[src/rtl/cpu_ctrl_pkg.sv]
// rtl/cpu_ctrl_pkg.sv - shared types and defaults for the pipeline control slice
// Contents:
//   hz_state_t      hazard/stall sequencer state encoding
//   DEF_REG_ADDR_W  default register-address width
package cpu_ctrl_pkg;

    typedef enum logic [2:0] {
        INIT     = 3'd0,
        RUN      = 3'd1,
        LU_STALL = 3'd2,
        FLUSH    = 3'd3,
        FREEZE   = 3'd4
    } hz_state_t;

    localparam int DEF_REG_ADDR_W = 4;

endpackage

[src/rtl/sat_counter.sv]
// rtl/sat_counter.sv - saturating event counter with synchronous clear
// Ports:
//   clk    in   clock, rising edge
//   rst_n  in   asynchronous active-low reset (count -> 0)
//   inc    in   add one unless already all-ones
//   clr    in   synchronous clear, wins over inc
//   q      out  current count
module sat_counter #(
    parameter int W = 16
) (
    input  logic         clk,
    input  logic         rst_n,
    input  logic         inc,
    input  logic         clr,
    output logic [W-1:0] q
);

    logic [W-1:0] q_q;
    logic [W-1:0] q_d;

    always_comb begin
        q_d = q_q;
        if (clr) begin
            q_d = '0;
        end else if (inc && (q_q != {W{1'b1}})) begin
            q_d = q_q + 1'b1;
        end
    end

    always_ff @(posedge clk or negedge rst_n) begin
        if (!rst_n) begin
            q_q <= '0;
        end else begin
            q_q <= q_d;
        end
    end

    assign q = q_q;

endmodule

[src/rtl/hazard_stall_ctrl.sv]
// rtl/hazard_stall_ctrl.sv - load-use / branch-flush / memory-wait stall sequencer
// Ports:
//   clk, rst_n                    clock (rising) and asynchronous active-low reset
//   id_rn_addr/used, id_rm_addr/used   ID-stage source registers
//   ex_rd_addr, ex_reg_write, ex_mem_to_reg   EX-stage destination / load flag
//   branch_taken_ex               branch resolved taken in EX
//   mem_busy                      data memory wait; freezes the pipeline
//   cnt_clr                       synchronous clear of both performance counters
//   pc_write_en, if_id_write_en, if_id_flush, cu_mux_select, pipe_freeze   pipeline controls (Mealy)
//   stall_cnt, flush_cnt          saturating load-use bubble / taken-branch counts
module hazard_stall_ctrl
    import cpu_ctrl_pkg::*;
#(
    parameter int REG_ADDR_W     = DEF_REG_ADDR_W,
    parameter int LOAD_USE_STALL = 1,
    parameter int FLUSH_CYCLES   = 1,
    parameter int CNT_W          = 16
) (
    input  logic                  clk,
    input  logic                  rst_n,
    input  logic [REG_ADDR_W-1:0] id_rn_addr,
    input  logic                  id_rn_used,
    input  logic [REG_ADDR_W-1:0] id_rm_addr,
    input  logic                  id_rm_used,
    input  logic [REG_ADDR_W-1:0] ex_rd_addr,
    input  logic                  ex_reg_write,
    input  logic                  ex_mem_to_reg,
    input  logic                  branch_taken_ex,
    input  logic                  mem_busy,
    input  logic                  cnt_clr,
    output logic                  pc_write_en,
    output logic                  if_id_write_en,
    output logic                  if_id_flush,
    output logic                  cu_mux_select,
    output logic                  pipe_freeze,
    output logic [CNT_W-1:0]      stall_cnt,
    output logic [CNT_W-1:0]      flush_cnt
);

    // Cycles still owed after the first stall/flush cycle.
    localparam logic [1:0] LU_REM = 2'(LOAD_USE_STALL - 1);
    localparam logic [1:0] FL_REM = 2'(FLUSH_CYCLES - 1);

    hz_state_t  state_q, state_d;
    hz_state_t  resume_q, resume_d;
    hz_state_t  eff_state;
    logic [1:0] rem_q, rem_d;
    logic       lu_haz;
    logic       stall_inc;
    logic       flush_inc;

    assign lu_haz = ex_mem_to_reg && ex_reg_write &&
                    ((id_rn_used && (id_rn_addr == ex_rd_addr)) ||
                     (id_rm_used && (id_rm_addr == ex_rd_addr)));

    // While frozen the sequencer behaves as the saved state once mem_busy
    // drops, so the release cycle already does useful work (no extra bubble).
    assign eff_state = (state_q == FREEZE) ? resume_q : state_q;

    always_comb begin
        state_d        = state_q;
        resume_d       = resume_q;
        rem_d          = rem_q;
        stall_inc      = 1'b0;
        flush_inc      = 1'b0;
        pc_write_en    = 1'b0;
        if_id_write_en = 1'b0;
        if_id_flush    = 1'b0;
        cu_mux_select  = 1'b0;
        pipe_freeze    = 1'b0;

        if (state_q == INIT) begin
            state_d = RUN;
        end else if (mem_busy) begin
            // Everything holds: rem, counters and the state we will return to.
            pipe_freeze   = 1'b1;
            cu_mux_select = 1'b1;
            resume_d      = eff_state;
            state_d       = FREEZE;
        end else if (branch_taken_ex &&
                     ((eff_state == RUN) || (eff_state == LU_STALL) || (eff_state == FLUSH))) begin
            // A taken branch pre-empts any stall and restarts any flush.
            pc_write_en = 1'b1;
            if_id_flush = 1'b1;
            flush_inc   = 1'b1;
            if (FLUSH_CYCLES > 1) begin
                state_d = FLUSH;
                rem_d   = FL_REM;
            end else begin
                state_d = RUN;
                rem_d   = 2'd0;
            end
        end else begin
            case (eff_state)
                RUN: begin
                    if (lu_haz) begin
                        stall_inc = 1'b1;
                        if (LOAD_USE_STALL > 1) begin
                            state_d = LU_STALL;
                            rem_d   = LU_REM;
                        end else begin
                            state_d = RUN;
                            rem_d   = 2'd0;
                        end
                    end else begin
                        pc_write_en    = 1'b1;
                        if_id_write_en = 1'b1;
                        cu_mux_select  = 1'b1;
                        state_d        = RUN;
                    end
                end
                LU_STALL: begin
                    stall_inc = 1'b1;
                    rem_d     = rem_q - 2'd1;
                    state_d   = (rem_q == 2'd1) ? RUN : LU_STALL;
                end
                FLUSH: begin
                    pc_write_en = 1'b1;
                    if_id_flush = 1'b1;
                    rem_d       = rem_q - 2'd1;
                    state_d     = (rem_q == 2'd1) ? RUN : FLUSH;
                end
                default: begin
                    state_d = RUN;
                end
            endcase
        end
    end

    always_ff @(posedge clk or negedge rst_n) begin
        if (!rst_n) begin
            state_q  <= INIT;
            resume_q <= RUN;
            rem_q    <= 2'd0;
        end else begin
            state_q  <= state_d;
            resume_q <= resume_d;
            rem_q    <= rem_d;
        end
    end

    sat_counter #(.W(CNT_W)) u_stall_cnt (
        .clk   (clk),
        .rst_n (rst_n),
        .inc   (stall_inc),
        .clr   (cnt_clr),
        .q     (stall_cnt)
    );

    sat_counter #(.W(CNT_W)) u_flush_cnt (
        .clk   (clk),
        .rst_n (rst_n),
        .inc   (flush_inc),
        .clr   (cnt_clr),
        .q     (flush_cnt)
    );

    a_lu_range : assert property (@(posedge clk)
        (LOAD_USE_STALL >= 1) && (LOAD_USE_STALL <= 3));
    a_fl_range : assert property (@(posedge clk)
        (FLUSH_CYCLES >= 1) && (FLUSH_CYCLES <= 3));

endmodule

[config.mk]
export PLATFORM = asap7
export DESIGN_NAME = hazard_stall_ctrl
export DESIGN_NICKNAME = d
export VERILOG_FILES = /design/src/rtl/cpu_ctrl_pkg.sv /design/src/rtl/sat_counter.sv /design/src/rtl/hazard_stall_ctrl.sv
export SDC_FILE = /design/constraint.sdc
export NUM_CORES = 1
export LEC_CHECK = 0
export ABC_AREA = 1
export BUFFER_PORTS_ARGS = -buffer_cell BUFx2_ASAP7_75t_R
export CAP_MARGIN = 40
export CORE_UTILIZATION = 40
export CORNER = BC
export CTS_CLUSTER_DIAMETER = 25
export DETAILED_ROUTE_END_ITERATION = 7
export PLACE_DENSITY = 0.72
export SYNTH_ARGS = -nofsm -noshare
export SYNTH_HDL_FRONTEND = slang
export SYNTH_SLANG_ARGS = --single-unit
[constraint.sdc]
# times in ps, capacitances in fF
create_clock -name clk -period 212 [get_ports clk]
set_input_delay 10.6 -clock clk [delete_from_list [all_inputs] [get_ports clk]]
set_output_delay 10.6 -clock clk [all_outputs]
set_load 5 [all_outputs]
# == Word-level counts from Yosys, hierarchy flattened ==
# Cells that the tools add are included.
# op_classes
n_eq_ne,10
shifts,0
n_lt_le_gt_ge,0
bitwise_logic,2
mul,0
n_div,0
n_mux,39
n_reduce_logical,17
n_addsub,3
# op_table
cell,n
16-bit two-way mux,4
16-bit by 1-bit adder with 16-bit output (second input constant),2
16-bit != test (second input constant),2
1-bit two-way mux,23
2-bit two-way mux,5
3-bit two-way mux,3
4-bit equality test,2
2-bit case mux with 2 select lines,2
1-bit logical AND,7
3-bit by 2-bit equality test with 1-bit output (second input constant),2
1-bit case mux with 2 select lines,2
4-bit AND reduction,1
2-bit nonzero test,2
3-bit by 1-bit equality test with 1-bit output (second input constant),1
3-bit equality test (second input constant),1
3-bit zero test,1
1-bit logical OR,3
3-bit by 2-bit != test with 1-bit output (second input constant),1
3-bit nonzero test,1
2-bit by 1-bit equality test with 1-bit output (second input constant),1
1-bit inverter,2
2-bit AND reduction,1
2-bit OR reduction,1
2-bit by 1-bit subtractor with 2-bit output (second input constant),1
# word_totals
mem_bits_rw,0
input_bits,21
memories,0
latch_bits,0
mem_bits_ro,0
regBits,40
out_inout_bits,37
word_cells,76

# == Longest topological paths before layout ==
# Gate-level depths: netlist of run 1.
# logic_depth
word_depth,12
mapped_depth,10

# == By module ==
# A second synthesis of run 1 with hierarchy kept.
# unflattened
hier_cells,378
hier_area_um2,46.743
# modules_own_cells
mod,instances,cells_per_inst,area_per_inst_um2
sat_counter,2,145,17.860
hazard_stall_ctrl,1,88,11.022

# == Worst setup path after synthesis of run 1 ==
# Ideal clock, no wire load.
# synth_timing
path_type,register to register
startpoint,"reg u_flush_cnt.q_q[0], in the netlist u_flush_cnt.q[0]"
endpoint,"reg u_flush_cnt.q_q[2], in the netlist u_flush_cnt.q[2]"
period_less_slack_ps,228.1
arrival_ps,213.2
stages_incl_launch_ff,10
path_slack_ps,-16.1
cell_sequence,DFFASRHQNx1 NOR2x2 NAND2x2 NOR3x2 NAND3x2 NOR3x1 AOI21x1 BUFx6f NAND3x1 NAND2x2
# synth_between
elab_chain_cells,3
# synth_rtl
item,line_no,source
from (decl),sat_counter.sv:18,logic [W-1:0] q_q;
from (signal assigned),sat_counter.sv:34,q_q <= q_d;
16-bit by 1-bit adder with 16-bit output / 16-bit != test (equally long branches),"sat_counter.sv:26, sat_counter.sv:25",
16-bit two-way mux / 1-bit logical AND (equally long branches),sat_counter.sv:25,end else if (inc && (q_q != {W{1'b1}})) begin
16-bit two-way mux / 2-bit nonzero test (equally long branches),--,
# Parallel ways exist; a longest one is shown, timed or not. The select of a mux whose other input is x is not followed.
# A chain may end at the register's enable or synchronous reset.

# == Final worst setup path of run 1 ==
# layout_timing
startpoint,reg state_q[0]
endpoint,out pc_write_en
# layout_between
elab_chain_cells,9
# layout_rtl
item,line_no,source
from (decl),hazard_stall_ctrl.sv:44,"hz_state_t state_q, state_d;"
from (signal assigned),hazard_stall_ctrl.sv:136,state_q <= state_d;
3-bit equality test,hazard_stall_ctrl.sv:58,assign eff_state = (state_q == FREEZE) ? resume_q : state_q;
3-bit two-way mux,hazard_stall_ctrl.sv:58,
3-bit by 1-bit equality test with 1-bit output / 3-bit by 2-bit equality test with 1-bit output (equally long branches),"hazard_stall_ctrl.sv:81, hazard_stall_ctrl.sv:94",
1-bit logical OR (2 in a row),hazard_stall_ctrl.sv:81,((eff_state == RUN) || (eff_state == LU_STALL) || (eff_state == FLUSH))) begin
1-bit logical AND,hazard_stall_ctrl.sv:80,end else if (branch_taken_ex &&
1-bit two-way mux,hazard_stall_ctrl.sv:80,
1-bit two-way mux,hazard_stall_ctrl.sv:74,end else if (mem_busy) begin
1-bit two-way mux (*),hazard_stall_ctrl.sv:72,if (state_q == INIT) begin
to (decl),hazard_stall_ctrl.sv:31,"output logic pc_write_en,"
# Every way passes the cells marked *; elsewhere a longest branch is shown, timed or not.

==> qor.yml, run 1 <==
sta:
  worst_pin_slew_ps: 108
  finalSetupViolCount: 31
  min_period_over_period_pct: 109
  clock_skew_ps: 2.16
  finalHoldViolCount: 0
  setup_slack_ps: -19.4
  drv_slew: 0
  period_minus_slack_ps: 231
  fmax_mhz: 4320
  rsz0062_at_grt: "yes"
  relSlewSlack_pct: 66.3
floorplanning:
  placeableCoreArea_um2: 112
  io_pins: 58
  rows: 39
  initial_core_util_pct: 40.9
  die_width_um: 12.7
  die_y_um: 12.7
  dieArea_um2: 161
route:
  drt-initial-drc-count: 47
  ant_nets: 0
  dr.pass1.iters: 3
  vias: 3387
  drc: 0
  routed_wl_um: 884
  detail_route.wl_per_cell_um: 1.51
  viasPerCell: 5.78
clock_network:
  cts.path.max_buffers: 2
  cts_tree: "done"
  clock_latency_ps: 42
  numCtsBuffers: 5
  clkSlewWorstSetupHoldPaths_ps: 17
  htreeDepth: 2
  cts-root-buf: "BUFx4"
  clock-sinks: 40
pwr:
  leakage_nw: 35.3
  p_per_area_nw_per_um2: 10600
  irDropWorstVdd_mv: 4.12
  report.power.total_w: 0.000650
synthesis:
  yosysWarnings: 1
  syn_area_um2: 45.8
  seq_area_frac_synth_pct: 33.1
  syn_inst: 352
  async_reset_ff_share_pct: 100
  synthDistinctLibCells: 27
  syn_area_per_cell_um2: 0.130
  yosys_most_used_dff: "DFFASRHQNx1"
  synth-seq-cells: 40
setup_path:
  r2r_setup_slack_ps: -12
  reg2reg_depth: 11
  r2r_end: "u_stall_cnt.q[14]"
  crit_type: "flop to primary output"
  cp.required_ps: 201
  crit_arrival_ps: 221
  start_kind: "flop"
  path_max_fanout: 4
  reg2reg_from: "state_q[1]"
  cp-end-kind: "primary output"
global_routing:
  grt_overflow: 0
  track_usage_pct: 6.90
  grt_pass1_wl_um: 1470
  grt_max_degree: 31
  grt_pass1_vias: 3296
worst_hold_path:
  holdPathEnd: "u_stall_cnt.q[6]"
  hold_class: "input pin to flop"
  holdPathStages: 3
  holdCritStartpoint: "cnt_clr"
final_layout:
  fin_nets: 529
  syn_to_final_growth_pct: 33.6
  final_core_util_pct: 54.7
  insertedDiodeCount: 0
  drive_gt1_share_pct: 38.8
run:
  drv_cap: 0
run_status:
  violations: "negative setup slack"
  status: "finished with violations"
place:
  io_buffer_count: 57
  routabilityCongestion: 0.502
  dpl.hpwl_um: 688
-- report_power, final --
part           total (W)  switching (W)  internal [W]  leakage, nW
Combinational   0.000250       0.000139      0.000110         30.5
Clock           0.000192      0.0000929     0.0000989        0.685
Sequential      0.000209      0.0000156      0.000193         4.10
-- cells in the final DEF (no fill, tap or decap), drive strengths merged --
cell type	instances
BUF	122
NAND2	72
INV	65
NOR2	42
DFFASRHQN	40
TIEHI	40
AOI21	25
OAI21	23
XOR2	21
NAND3	14
AO21	12
AND3	7
AND2	7
NOR3	6
OA21	5
XNOR2	3
AO31	2
OA211	1
OR2	1
-- cell type report --
cell class	count	area [um^2]
clock buffer	7	0.860
tie	40	1.75
sequential	40	15.2
inverter	65	2.92
fill	600	50.8
multi-input combinational	241	28.4
timing repair buffer	115	9.89
tap	78	2.27
-- cells in the mapped netlist (all sizes together) (2+ instances only) --
library cell,n,area (um^2)
NAND2,72,6.59
INV,65,2.92
NOR2,41,3.82
DFFASRHQN,40,15.2
AOI21,25,2.92
OAI21,23,2.68
XOR2,21,3.37
NAND3,14,2.51
AO21,12,1.05
AND2,7,0.612
AND3,7,0.612
BUF,6,0.642
NOR3,6,1.22
OA21,5,0.510
XNOR2,3,0.481
AO31,2,0.467
-- layer usage --
metal  global-route usage (%)  routed length, um
M5                       1.24                 15
M7                          0                  0
M4                       2.29                 80
M6                          0                  0
M2                       14.7                316
M3                       15.2                471
-- worst max path at each step --
stage | startpoint | endpoint | slack, ps | cells past startpoint
after floorplan | u_flush_cnt.q[0] | u_flush_cnt.q[2] | -14 | 9
after global placement | u_flush_cnt.q[2] | u_flush_cnt.q[3] | -9 | 9
after detailed placement | state_q[1] | u_flush_cnt.q[2] | -13 | 9
after CTS | state_q[1] | pc_write_en | -19 | 9
after global routing | state_q[1] | pc_write_en | -28 | 9
final | state_q[0] | pc_write_en | -19 | 9
-- state kept, by name, indices dropped and copies added (netlist names) --
signal         count
state_q            3
u_flush_cnt.q     16
u_stall_cnt.q     16
rem_q              2
resume_q           3
-- kinds of logic (layout without fill, tap and decap cells) --
group	after synthesis	count (layout)	share of synthesized area, %
compound gates	68	68	16.9
xor+xnor	24	24	8.40
simple gates	148	149	33.7
other cells	1	40	0.0955
buf+inv	71	187	7.77
flops	40	40	33.1
-- what timing repair did --
item | CTS | global route
endpoints found under the setup margin | 24 | 35
setup buffers | 9 | 8
resized for setup | 7 | 17
hold buffers | 3 | 0
endpoints found under the hold margin | 31 | 0
pin swaps | 9 | 20
gates cloned | 1 | 1
-- worst max-delay path: stages (launching register included) --
cell and delay, ps:
DFFASRHQNx1 49, BUFx3 18, AO31x2 18, OAI21x1 17, NOR2x2 13, NAND2x2 11
INVx2 8, AOI21x1 14, OAI21x1 10, BUFx3 18
-- through the flow --
stage | setup TNS, ps | instances | hold slack [ps] | instance area [um^2] | setup WS [ps]
2_1_floorplan | -117 | 391 | -15.2 | 47.7 | -14.5
3_3_place_gp | -66.5 | 558 | 33.8 | 57.1 | -9.49
3_5_place_dp | -125 | 558 | 32.8 | 57.1 | -12.9
4_1_cts | -148 | 578 | 4.56 | 59.3 | -19.1
5_1_grt | -494 | 586 | 5.43 | 61.2 | -28.5
6_report | -212 | 586 | 4.51 | 61.2 | -19.4
(Power assumes the default switching activity.)
==> run 2, diff against run 1 <==
--- a/config.mk
+++ b/config.mk
@@ -5,14 +5,15 @@
 export SDC_FILE = /design/constraint.sdc
 export NUM_CORES = 1
 export LEC_CHECK = 0
-export ABC_AREA = 1
 export BUFFER_PORTS_ARGS = -buffer_cell BUFx2_ASAP7_75t_R
 export CAP_MARGIN = 40
 export CORE_UTILIZATION = 40
 export CORNER = BC
 export CTS_CLUSTER_DIAMETER = 25
 export DETAILED_ROUTE_END_ITERATION = 7
-export PLACE_DENSITY = 0.72
+export PLACE_DENSITY = 0.73
 export SYNTH_ARGS = -nofsm -noshare
 export SYNTH_HDL_FRONTEND = slang
+export SYNTH_HIERARCHICAL = 1
+export SYNTH_MINIMUM_KEEP_SIZE = 0
 export SYNTH_SLANG_ARGS = --single-unit
==> qor.yml, run 2 <==
clock_network:
  cts.path.max_buffers: 2  # unchanged
  numCtsBuffers: 5  # unchanged
  clkSlewWorstSetupHoldPaths_ps: 24  # was 17 ps
  clock-sinks: 40  # unchanged
  htreeDepth: 2  # unchanged
  clock_latency_ps: 39  # was 42 ps
  cts-root-buf: "BUFx2"  # was BUFx4
  cts_tree: "done"  # unchanged
route:
  routed_wl_um: 765  # was 884 um
  dr.pass1.iters: 4  # was 3
  vias: 2944  # was 3387
  route.m4.wl_um: 70  # was 80 um
  m2_length_um: 284  # was 316 um
  detail_route.wl_per_cell_um: 1.55  # was 1.51 um
  drt-initial-drc-count: 80  # was 47
  viasPerCell: 5.95  # was 5.78
  drc: 0  # unchanged
  ant_nets: 0  # unchanged
  m3_wirelength_um: 385  # was 471 um
setup_path:
  path_max_fanout: 6  # was 4
  cp.required_ps: 238  # was 201 ps
  start_kind: "flop"  # unchanged
  cp-end-kind: "flop"  # was primary output
  crit_arrival_ps: 284  # was 221 ps
  cp_top_family: "simple AND/OR/NAND/NOR gates"  # was compound AO/OA/AOI/OAI gates
  crit_type: "flop to flop"  # was flop to primary output
  slowest_stage: "DFFASRHQNx1"  # unchanged
  path_buf_inv: 1  # was 3
  path_cells: "NAND2x2, OR5x1, AND2x2, OA211x2, INVx2, OR3x2, OR4x2, NAND2x1, AND3x2"  # was BUFx3, AO31x2, OAI21x1, NOR2x2, NAND2x2, INVx2, AOI21x1, OAI21x1, BUFx3
  worst_path_largest_cell_delay_ps: 63  # was 49 ps
sta:
  min_period_over_period_pct: 122  # was 109%
  relSlewSlack_pct: 74.6  # was 66.3%
  finalSetupViolCount: 36  # was 31
  clock_skew_ps: 3.38  # was 2.16 ps
  drv_slew: 0  # unchanged
  finalHoldViolCount: 0  # unchanged
  period_minus_slack_ps: 258  # was 231 ps
  worst_pin_slew_ps: 81.2  # was 108 ps
  fmax_mhz: 3870  # was 4320 MHz
  setup_tns_ps: -1247  # was -212 ps
  setup_slack_ps: -46.2  # was -19.4 ps
  rsz0062_at_grt: "yes"  # unchanged
place:
  routabilityCongestion: 0.553  # was 0.502
  io_buffer_count: 57  # unchanged
  placed_area_um2: 47.1  # was 57.1 um^2
  dpl.hpwl_um: 588  # was 688 um
synthesis:
  post-synth-top-area-cell: "DFFASRHQNx1"  # unchanged
  synth_xor_area_share_pct: 5.24  # was 8.40%
  synth_comb_area_leader: "simple AND/OR/NAND/NOR gates"  # unchanged
  synthDistinctLibCells: 33  # was 27
  synth-seq-cells: 40  # unchanged
  synth.top_cell.area_share_pct: 41.3  # was 33.1%
  syn_area_um2: 36.7  # was 45.8 um^2
  async_reset_ff_share_pct: 100  # unchanged
  synthAdderAreaFrac_pct: 0  # unchanged
  synth_commonest_cells: "46 x INVx1, 40 x DFFASRHQNx1, 22 x NAND2x1"  # was 67 x NAND2x1, 60 x INVx1, 40 x DFFASRHQNx1
  synth.most_common_cell: "INVx1"  # was NAND2x1
  yosys_most_used_dff: "DFFASRHQNx1"  # unchanged
  synth_area_leaders: "DFFASRHQNx1 41%, INVx1 5.5%, NAND2x1 5.2%, XNOR2x2 5.2%, AND3x1 4.3%"  # was DFFASRHQNx1 33%, NAND2x1 13%, XOR2x2 7.4%, NOR2x1 7.1%, AOI21x1 6.4%
  seq_area_frac_synth_pct: 41.3  # was 33.1%
  synth-simple-area-share_pct: 31.1  # was 33.7%
  synth-compound-area-share_pct: 14.3  # was 16.9%
  syn_inst: 272  # was 352
  syn_area_per_cell_um2: 0.135  # was 0.130 um^2
  yosysWarnings: 34  # was 1
global_routing:
  grt_pass1_wl_um: 1270  # was 1470 um
  track_usage_pct: 7.07  # was 6.90%
  grt_max_degree: 26  # was 31
  grt_overflow: 0  # unchanged
  grt_pass1_vias: 2856  # was 3296
pwr:
  irDropWorstVdd_mv: 3.60  # was 4.12 mV
  p_per_area_nw_per_um2: 10000  # was 10600 nW/um^2
  leakage_nw: 30.9  # was 35.3 nW
run_status:
  violations: "negative setup slack"  # unchanged
  status: "finished with violations"  # unchanged
final_layout:
  final_cell_mix: "64 x BUFx2, 51 x BUFx3, 42 x INVx1, 40 x DFFASRHQNx1, 40 x TIEHIx1"  # was 60 x INVx1, 57 x NAND2x1, 56 x BUFx2, 48 x BUFx3
  syn_to_final_growth_pct: 37.3  # was 33.6%
  drive_gt1_share_pct: 46.8  # was 38.8%
  final_common_cell: "BUFx2"  # was INVx1
  final_cell_area_um2: 50.4  # was 61.2 um^2
  fin_nets: 446  # was 529
  insertedDiodeCount: 0  # unchanged
  fillers: 505  # was 600
floorplanning:
  rows: 35  # was 39
  initial_core_util_pct: 40.9  # about the same
  dieArea_um2: 134  # was 161 um^2
  die_width_um: 11.6  # was 12.7 um
  die_y_um: 11.6  # was 12.7 um
  io_pins: 58  # unchanged
  placeableCoreArea_um2: 89.8  # was 112 um^2
worst_hold_path:
  hold_class: "input pin to flop"  # unchanged
run:
  drv_cap: 0  # unchanged
==> run 2: changes by cell type after synthesis, sizes merged, moves of 14 or more <==
cell	delta
NAND2	-49
AOI21	-18
OR3	+19
INV	-19
XOR2	-21
OR4	+17
NOR2	-31
OAI21	-14
==> run 2: path summary, 6_finish.rpt <==
path	startpoint	to	slack, ps	cells after the start
hold / removal	mem_busy	resume_q[1]	4	3
max in group asynchronous	rst_n	resume_q[0]	170	4
min in group asynchronous	rst_n	u_flush_cnt/q[3]	11	4
setup / recovery	state_q[1]	u_stall_cnt/q[13]	-46	9
setup reg to reg	state_q[1]	u_stall_cnt/q[13]	-46	9
hold reg to reg	u_flush_cnt/q[15]	u_flush_cnt/q[15]	42	1
==> run 2: logic make-up after synthesis <==
logic type      Yosys count
simple gates            115
xor+xnor                 12
compound gates           49
flops                    40
buf+inv                  53
other cells               3
==> run 2: area by class of cell <==
class | count | area [um^2] | share of cell area (%)
sequential | 40 | 15.2 | 30.1
inverter | 46 | 2.07 | 4.11
tie | 40 | 1.75 | 3.47
timing repair buffer | 116 | 9.71 | 19.3
tap | 70 | 2.04 | 4.05
multi-input combinational | 176 | 19.0 | 37.7
clock buffer | 7 | 0.671 | 1.33
==> run 2: report_power, final <==
part,switching (W),internal (W)
clock,0.0000901,0.0000698
combinational,0.0000758,0.0000806
sequential,0.00000790,0.000180
total,0.000174,0.000330
==> run 2: what timing repair did <==
item,CTS,global route
hold buffers,5,1
hold endpoints to repair,20,3
setup endpoints to repair,36,37
resized for setup,11,6
pin swaps,15,13
setup buffers,12,7
==> run 2: layer usage <==
| layer | vias up | global-route usage (%) | share of wire (%) |
|---|---|---|---|
| M7 | - | 0 | 0 |
| M6 | 0 | 0 | 0 |
| M5 | 0 | 2.34 | 3.1 |
| M4 | 26 | 2.62 | 9.2 |
| M3 | 148 | 14.5 | 50 |
| M2 | 1598 | 15.1 | 37 |
| M1 | 1172 | - | - |
==> run 2: worst min-delay path, stage by stage <==
cell	delay (ps)
BUFx2	11
BUFx3	17
AO21x1	17
==> run 2: per-stage QoR <==
stage	utilization, %	setup WS (ps)	power (W)	hold slack, ps	std cells
6_report	56.1	-46.2	0.000504	4.12	495
5_1_grt	56.1	-51.7	0.000522	2.06	495
4_1_cts	55.2	-43.4	0.000500	0.140	488
3_5_place_dp	52.5	-41.5	0.000328	18.0	464
3_3_place_gp	52.5	-41.4	0.000327	17.9	464
2_1_floorplan	-	-50.6	0.000293	-15.2	309
